[src/rtl/pop_router_if.sv]
// Handshake bundle between pop_router, the upstream input FIFO and the four
// downstream lane FIFOs.
interface pop_router_if #(
   parameter int DATA_SIZE = 10
);
   logic                 fifo_empty;
   logic [DATA_SIZE-1:0] data_out_pop;
   logic                 read;
   logic [3:0]           lane_pause;
   logic [DATA_SIZE-1:0] push_data;
   logic [3:0]           push;

   // The router drives the pop strobe and the lane write side.
   modport master (
      input  fifo_empty,
      input  data_out_pop,
      input  lane_pause,
      output read,
      output push_data,
      output push
   );

   modport slave (
      output fifo_empty,
      output data_out_pop,
      output lane_pause,
      input  read,
      input  push_data,
      input  push
   );
endinterface

[src/rtl/pop_router.sv]
// Pops words from the input FIFO, routes each to one of four lane FIFOs by its
// two top bits, stalls on the destination lane's pause and counts words per lane.
module pop_router #(
   parameter int DATA_SIZE = 10,
   parameter int CNT_SIZE  = 8
) (
   input  logic                clk,
   input  logic                reset,
   pop_router_if.master        bus,
   output logic                router_active,
   output logic [CNT_SIZE-1:0] cnt_lane0,
   output logic [CNT_SIZE-1:0] cnt_lane1,
   output logic [CNT_SIZE-1:0] cnt_lane2,
   output logic [CNT_SIZE-1:0] cnt_lane3
);

   typedef enum logic [1:0] {
      IDLE,
      FETCH,
      SEND
   } state_t;

   state_t               state;
   logic [DATA_SIZE-1:0] hold;
   logic [CNT_SIZE-1:0]  cnt [4];
   logic [1:0]           dest;
   logic                 dest_ready;
   logic                 read_c;
   logic [3:0]           push_c;

   assign dest       = hold[DATA_SIZE-1 -: 2];
   assign dest_ready = !bus.lane_pause[dest];

   // Strobes are combinational so a pause edge gates the push in the same
   // cycle; reset masks them so nothing leaves while the datapath is cleared.
   // NOTE: every output of this block gets a default first, so no latch is inferred.
   always_comb begin
      read_c = 1'b0;
      push_c = 4'b0000;
      if (!reset) begin
         case (state)
            IDLE: read_c = !bus.fifo_empty;
            SEND: begin
               if (dest_ready) begin
                  push_c[dest] = 1'b1;
                  read_c       = !bus.fifo_empty;
               end
            end
            default: ;
         endcase
      end
   end

   // NOTE: all state updates use non-blocking assignments so every register
   // samples pre-edge values regardless of statement order.
   always_ff @(posedge clk) begin
      if (reset) begin
         state <= IDLE;
         hold  <= '0;
         // NOTE: the counters are only four registers and the tester reads them
         // straight after reset, so each one is cleared explicitly.
         for (int i = 0; i < 4; i++) begin
            cnt[i] <= '0;
         end
      end else begin
         case (state)
            IDLE: begin
               if (read_c) state <= FETCH;
            end
            FETCH: begin
               hold  <= bus.data_out_pop;
               state <= SEND;
            end
            SEND: begin
               if (dest_ready) begin
                  cnt[dest] <= cnt[dest] + 1'b1;
                  state     <= bus.fifo_empty ? IDLE : FETCH;
               end
            end
            default: state <= IDLE;
         endcase
      end
   end

   assign bus.read      = read_c;
   assign bus.push      = push_c;
   assign bus.push_data = hold;
   assign router_active = (state != IDLE);

   assign cnt_lane0 = cnt[0];
   assign cnt_lane1 = cnt[1];
   assign cnt_lane2 = cnt[2];
   assign cnt_lane3 = cnt[3];

endmodule

[src/flat_wrapper.sv]
// flat-port wrapper written by rule: the top's interface ports become plain ports
module pop_router_flat 
#(
   parameter int DATA_SIZE = 10,
   parameter int CNT_SIZE  = 8
)
  (clk, reset, router_active, cnt_lane0, cnt_lane1, cnt_lane2, cnt_lane3, bus_fifo_empty, bus_data_out_pop, bus_lane_pause, bus_read, bus_push_data, bus_push);
  pop_router_if #(.DATA_SIZE(DATA_SIZE)) bus_i ();
  input  logic clk;
  input  logic reset;
  output logic router_active;
  output logic [CNT_SIZE-1:0] cnt_lane0;
  output logic [CNT_SIZE-1:0] cnt_lane1;
  output logic [CNT_SIZE-1:0] cnt_lane2;
  output logic [CNT_SIZE-1:0] cnt_lane3;
  input wire logic [$bits(bus_i.fifo_empty)-1:0] bus_fifo_empty;
  input wire logic [$bits(bus_i.data_out_pop)-1:0] bus_data_out_pop;
  input wire logic [$bits(bus_i.lane_pause)-1:0] bus_lane_pause;
  output wire logic [$bits(bus_i.read)-1:0] bus_read;
  output wire logic [$bits(bus_i.push_data)-1:0] bus_push_data;
  output wire logic [$bits(bus_i.push)-1:0] bus_push;
  assign bus_i.fifo_empty = bus_fifo_empty;
  assign bus_i.data_out_pop = bus_data_out_pop;
  assign bus_i.lane_pause = bus_lane_pause;
  assign bus_read = bus_i.read;
  assign bus_push_data = bus_i.push_data;
  assign bus_push = bus_i.push;
  pop_router #(.DATA_SIZE(DATA_SIZE), .CNT_SIZE(CNT_SIZE)) u_core (.clk(clk), .reset(reset), .bus(bus_i), .router_active(router_active), .cnt_lane0(cnt_lane0), .cnt_lane1(cnt_lane1), .cnt_lane2(cnt_lane2), .cnt_lane3(cnt_lane3));
endmodule
[config.mk]
export PLATFORM = asap7
export DESIGN_NAME = pop_router_flat
export DESIGN_NICKNAME = d
export VERILOG_FILES = /design/src/rtl/pop_router_if.sv /design/src/rtl/pop_router.sv /design/src/flat_wrapper.sv
export SDC_FILE = /design/constraint.sdc
export NUM_CORES = 1
export LEC_CHECK = 0
export ABC_CLOCK_PERIOD_IN_PS = 1020
export CAP_MARGIN = 0
export CELL_PAD_IN_SITES_DETAIL_PLACEMENT = 1
export CELL_PAD_IN_SITES_GLOBAL_PLACEMENT = 1
export CORE_ASPECT_RATIO = 0.9
export CORE_MARGIN = 0.5
export CORE_UTILIZATION = 44
export CORNER = WC
export CTS_CLUSTER_DIAMETER = 30
export CTS_CLUSTER_SIZE = 10
export DETAILED_ROUTE_END_ITERATION = 8
export DONT_BUFFER_PORTS = 1
export PLACE_DENSITY = 0.85
export SLEW_MARGIN = 30
export SYNTH_ARGS = -nofsm -noshare
export SYNTH_HDL_FRONTEND = slang
export SYNTH_SLANG_ARGS = --single-unit
export TNS_END_PERCENT = 50
[constraint.sdc]
# times in ps, capacitances in fF
create_clock -name clk -period 1020 [get_ports clk]
set_input_delay 204 -clock clk [delete_from_list [all_inputs] [get_ports clk]]
set_output_delay 204 -clock clk [all_outputs]
set_load 1 [all_outputs]
==> out/metrics.yaml, run 1 <==
grt_pass1_vias: 2101
cts_buffers: 5
synth_cells: 278
die_y_um: 9.39
grt_use_total_pct: 8.81
io_buffers: 0
wl_m2_um: 262
hold_viol_final: 0
grt_pass1_wl_mm: 1.06
multiInputGateArea_um2: 16.1
cts_tree: "built"
grt_max_degree: 33
drt_first_pass_iters: 3
async_flop_share_pct: 0
start_util_pct: 46.0
max_clock_freq_ghz: 1.38
floorplan.die_area_um2: 96.9
ant_nets: 0
outcome: "finished clean"
cts.sinks: 46
slowest_stage: "DFFHQNx1"
syn_to_final_growth_pct: 1.61
rows: 30
path_clk_slew_ps: 64
route.detailed.drc: 0
synth_area_leaders: "DFFHQNx1 (39%), OA211x2 (9.5%), AO21x1 (8.4%)"
yosysWarnings: 1
crit_path_end_kind: "output pin"
post-cts-setup-buffers: 0
clk_latency_ps: 82
crit_type: "reg -> out"
total_power_uw: 77.5
yosys.area.top_type: "DFFHQNx1"
slowest_delay_ps: 105
viasPerCell: 7.16
fin_nets: 277
post-route-util_pct: 46.7
post_cts_resized: 0
syn_avg_cell_area_um2: 0.124
gp_congestion: 0.559
p_leak_uw: 0.438
drive_gt1_share_pct: 29.5
power_density_mw_per_mm2: 2220
vias: 2297
synth_ff_type: "DFFHQNx1"
grt.m4_usage_pct: 3.78
synth_common_cells: "DFFHQNx1 (46), INVx1 (46), AO21x1 (33)"
placed_cell_area_um2: 33.7
fin_ws_ps: 293
ctsHoldBuffers: 0
use_m3_pct: 16.6
worstHoldPathType: "reg -> reg"
relSlewSlack_pct: 43.5
wl_m3_um: 318
worstSetupStartpointType: "flop"
arrival_ps: 523
syn_area_um2: 34.4
ys_seq_area_share_pct: 39.0
finalSetupViolations: 0
fin_tns_setup_ps: 0
tightest_slew_ps: 181
dp_worst_setup_slack_ps: 313
ys_types: 30
routedWlPerCell_um: 2.18
seqCellArea_um2: 13.4
cts_max_level: 2
ioPinCount: 65
coreArea_um2: 74.8
synth_top_area_share_pct: 39.0
hpwl_um: 532
grt_busiest_layer: "M2"
clock_skew_ps: 8.90
layout_min_cycle_time_ps: 727
finalCritPeriodShare_pct: 71.3
overflow: 0
fin_area_um2: 35.0
cp.required_ps: 816
rsz0062_at_grt: "false"
crit_fanout: 13
cts_buffer_depth: 2
ys_ff_latch: 46
wl_m4_um: 82
cts-root-buf: "BUFx2"
dr.first_iter.drc_count: 56
insertedDiodeCount: 0
fillers: 489
fp.dieW_um: 10.3
routed_wl_um: 699
grtUsagem2_pct: 19.7
syn-num-nets: 295
cap_violations: 0
path_cells: "INVx1 > NOR2x1 > OA211x2 > NAND2x2 > INVx2"
worst_ir_drop_vdd_v: 0.000785
slew_violations: 0
[cell families after synthesis]
family	synth area share [%]
buffers and inverters	14.3
and+or+nand+nor	16.4
DFF	39.0
xor gates and xnor gates	3.31
AOI/OAI and AO/OA	27.0
[per-stage QoR]
stage	instances	hold slack, ps
after floorplan	278	74.5
after global routing	321	80.7
after global placement	309	77.3
after CTS	317	77.0
after detailed placement	309	78.1
final	321	76.8
[critical path, delay by kind of cell, from the launching register on]
| kind | cells | cell delay [ps] |
|---|---|---|
| AO/OA/AOI/OAI | 1 | 100 |
| buffers and inverters | 2 | 120 |
| flip-flops | 1 | 105 |
| AND/OR/NAND/NOR | 2 | 111 |
[flip-flops by register name, summed over array words and instances, names as in the netlist, named ones only]
name and cells:
u_core.cnt 32, u_core.bus.push_data 10, u_core.state 2
[final timing paths]
path	start	to	slack, ps	cells past startpoint
worst max-delay path	u_core.state[0]$_SDFFE_PP0P_	bus_push[2]	293	5
worst min-delay path	u_core.cnt[3][3]$_DFFE_PP_	u_core.cnt[3][3]$_DFFE_PP_	77	1
worst max register to register	flop	u_core.cnt[3][6]$_DFFE_PP_	517	8
worst min register to register	u_core.cnt[3][3]$_DFFE_PP_	u_core.cnt[3][3]$_DFFE_PP_	77	1
[report_power, final]
group          internal (µW)  total, µW  switching (µW)
combinational           4.70       10.7            5.67
clock                   9.28       22.1            12.8
sequential              43.4       44.7            1.25
total                   57.3       77.5            19.7
[cells in the final DEF (no fill, tap or decap), types with 2 or more instances in the layout]
cell type / synthesis / final
INVx1: 46 / 46
DFFHQNx1: 46 / 45
AO21x1: 33 / 33
OA211x2: 28 / 28
NAND2x1: 18 / 18
NOR2x1: 12 / 12
OAI22x1: 10 / 10
AND3x1: 10 / 10
BUFx2: 21 / 6
AND2x2: 5 / 5
OR2x2: 5 / 5
NAND2x2: 4 / 4
INVx2: 4 / 4
XNOR2x2: 4 / 4
OA21x2: 3 / 3
AND4x1: 3 / 3
AO21x2: 3 / 3
BUFx4f: 1 / 3
INVx4: 2 / 2
XOR2x2: 2 / 2
AO22x2: 2 / 2
AO22x1: 2 / 2
AO32x1: 2 / 2
BUFx6f: 4 / 2
[layout make-up]
| cell class | count | area share (%) |
|---|---|---|
| clock buffer | 8 | 2.17 |
| inverter | 52 | 6.92 |
| multi-input combinational | 151 | 46.0 |
| sequential | 46 | 38.4 |
| tap | 60 | 5.00 |
| timing repair buffer | 4 | 1.50 |
[layer usage]
layer	share of wire (%)	vias to the layer above
M1	-	868
M2	37	1220
M3	45	160
M4	12	49
M5	5.2	0
M6	0	0
M7	0	-
Note: power is estimated with default switching activity, not from simulation.
==> run 2: changes to the inputs <==
--- a/config.mk
+++ b/config.mk
@@ -5,19 +5,19 @@
 export SDC_FILE = /design/constraint.sdc
 export NUM_CORES = 1
 export LEC_CHECK = 0
-export ABC_CLOCK_PERIOD_IN_PS = 1020
+export ABC_CLOCK_PERIOD_IN_PS = 620
 export CAP_MARGIN = 0
 export CELL_PAD_IN_SITES_DETAIL_PLACEMENT = 1
 export CELL_PAD_IN_SITES_GLOBAL_PLACEMENT = 1
 export CORE_ASPECT_RATIO = 0.9
 export CORE_MARGIN = 0.5
-export CORE_UTILIZATION = 44
+export CORE_UTILIZATION = 43
 export CORNER = WC
 export CTS_CLUSTER_DIAMETER = 30
 export CTS_CLUSTER_SIZE = 10
 export DETAILED_ROUTE_END_ITERATION = 8
 export DONT_BUFFER_PORTS = 1
-export PLACE_DENSITY = 0.85
+export PLACE_DENSITY = 0.87
 export SLEW_MARGIN = 30
 export SYNTH_ARGS = -nofsm -noshare
 export SYNTH_HDL_FRONTEND = slang
==> constraint.sdc (replaced) <==
# times in ps, capacitances in fF
create_clock -name clk -period 620 [get_ports clk]
set_input_delay 124 -clock clk [delete_from_list [all_inputs] [get_ports clk]]
set_output_delay 124 -clock clk [all_outputs]
set_load 1 [all_outputs]
==> run 2 against run 1 <==
Power increased by 59%. Register-to-register slack worse by 410 ps. Die area up 2.1%. Via count fell by 2.3%. Combinational power up 58%. Final area fell by 0.21%. Highest routed layer unchanged.
==> out/metrics.yaml, run 2 (synthesis gave the netlist of run 1 again) <==
dp_worst_setup_slack_ps: 116
route.detailed.drc: 0
gp_congestion: 0.556
coreArea_um2: 78.2
ioPinCount: 65
top_layer: "M5"
drt_first_pass_iters: 4
layout_common_cells: "INVx1 (46), DFFHQNx1 (44), AO21x1 (33), OA211x2 (28), NAND2x1 (18)"
ant_nets: 0
grt_max_degree: 27
min-delay-start: "reset"
floorplan.die_area_um2: 98.9
startpoint: "u_core.bus.push_data[8]$_SDFFE_PP0P_"
fin_ws_ps: 25.4
routedWlPerCell_um: 2.08
cap_violations: 0
worstHoldPathType: "in -> reg"
cts_tree: "built"
crit_path_end_kind: "output pin"
wl_m4_um: 75
placed_cell_area_um2: 34.0
post-route-util_pct: 44.6
insertedDiodeCount: 0
total_power_uw: 123
max_clock_freq_ghz: 1.68
cts_buffers: 5
vias: 2244
crit_fanout: 8
syn_to_final_growth_pct: 1.40
start_util_pct: 44.0
hold_viol_final: 0
fp.dieW_um: 10.4
die_y_um: 9.49
reg2reg_slack_ps: 111
overflow: 0
viasPerCell: 6.88
fin_tns_setup_ps: 0
worst_ir_drop_vdd_v: 0.00107
path_clk_slew_ps: 65
rsz0062_at_grt: "false"
top_register: "u_core.cnt"
arrival_ps: 471
largest_reg_flops: 32
worstSetupStartpointType: "flop"
slew_violations: 0
finalCritPeriodShare_pct: 95.9
routed_wl_um: 678
cts.sinks: 46
fin_nets: 280
io_buffers: 0
fin_area_um2: 34.9
clock_skew_ps: 10.8
tightest_slew_ps: 178
wl_m2_um: 264
rows: 31
crit_type: "reg -> out"
outcome: "finished clean"
layout_min_cycle_time_ps: 595
cts-root-buf: "BUFx2"
hpwl_um: 522
cts_buffer_depth: 2
cts_max_level: 2
relSlewSlack_pct: 44.2
grt_use_total_pct: 8.79
final_common_cell: "INVx1"
drive_gt1_share_pct: 30.7
finalSetupViolations: 0
grt_pass1_vias: 2197
cp.required_ps: 496
grt_pass1_wl_mm: 1.09
wl_m3_um: 314
clk_latency_ps: 85
power_density_mw_per_mm2: 3520
p_leak_uw: 0.432
dr.first_iter.drc_count: 54
-- run 2: cell count changes in the layout (fill, tap and decap cells not counted) --
| cell | change |
|---|---|
| DFFHQNx2 | +1 |
| INVx3 | +1 |
| BUFx2 | +7 |
| BUFx6f | -2 |
| BUFx4f | -2 |
| BUFx10 | -1 |
| DFFHQNx1 | -1 |
-- run 2: worst max-delay path: stages, from the launching register on --
cell and delay [ps]:
DFFHQNx1 118, INVx4 25, OA211x2 67, OA211x2 78
NAND2x2 56, INVx2 39
-- run 2: worst paths after layout --
kind                                                     end  cells after the start
worst max-delay path                             bus_push[2]                      5
worst min-delay path            u_core.state[1]$_SDFFE_PP0P_                      2
worst max register to register    u_core.cnt[3][6]$_DFFE_PP_                      6
worst min register to register    u_core.cnt[3][6]$_DFFE_PP_                      1
-- run 2: routing by layer --
metal	GRT usage, %	up-vias
M7	0	-
M1	-	874
M3	17.1	149
M4	4.09	31
M6	0	0
M5	2.39	0
M2	19.2	1190
-- run 2: layout make-up --
type	count	area, µm²
clock buffer	7	0.554
clock inverter	1	0.0729
fill	511	43.3
inverter	52	2.42
multi-input combinational	151	16.1
sequential	46	13.4
tap	62	1.81
timing repair buffer	7	0.510
-- run 2: per-stage QoR --
stage	cells	hold WS, ps
detailed placement	315	77.7
finish	326	37.3
global route	326	24.3
floorplan	278	74.5
global placement	315	76.4
CTS	323	9.64
-- run 2: power breakdown --
| group | total, µW | switching (µW) | internal, µW |
|---|---|---|---|
| registers | 73.9 | 2.36 | 71.4 |
| logic | 16.9 | 8.94 | 7.62 |
| clock network | 32.2 | 21.7 | 10.5 |
-- run 2: what timing repair did --
action / in CTS / in global routing
setup buffers: 0 / 2
hold buffers: 0 / 1
endpoints found under the setup margin: 0 / 2
gates resized for setup: 0 / 1
hold endpoints to repair: 0 / 1
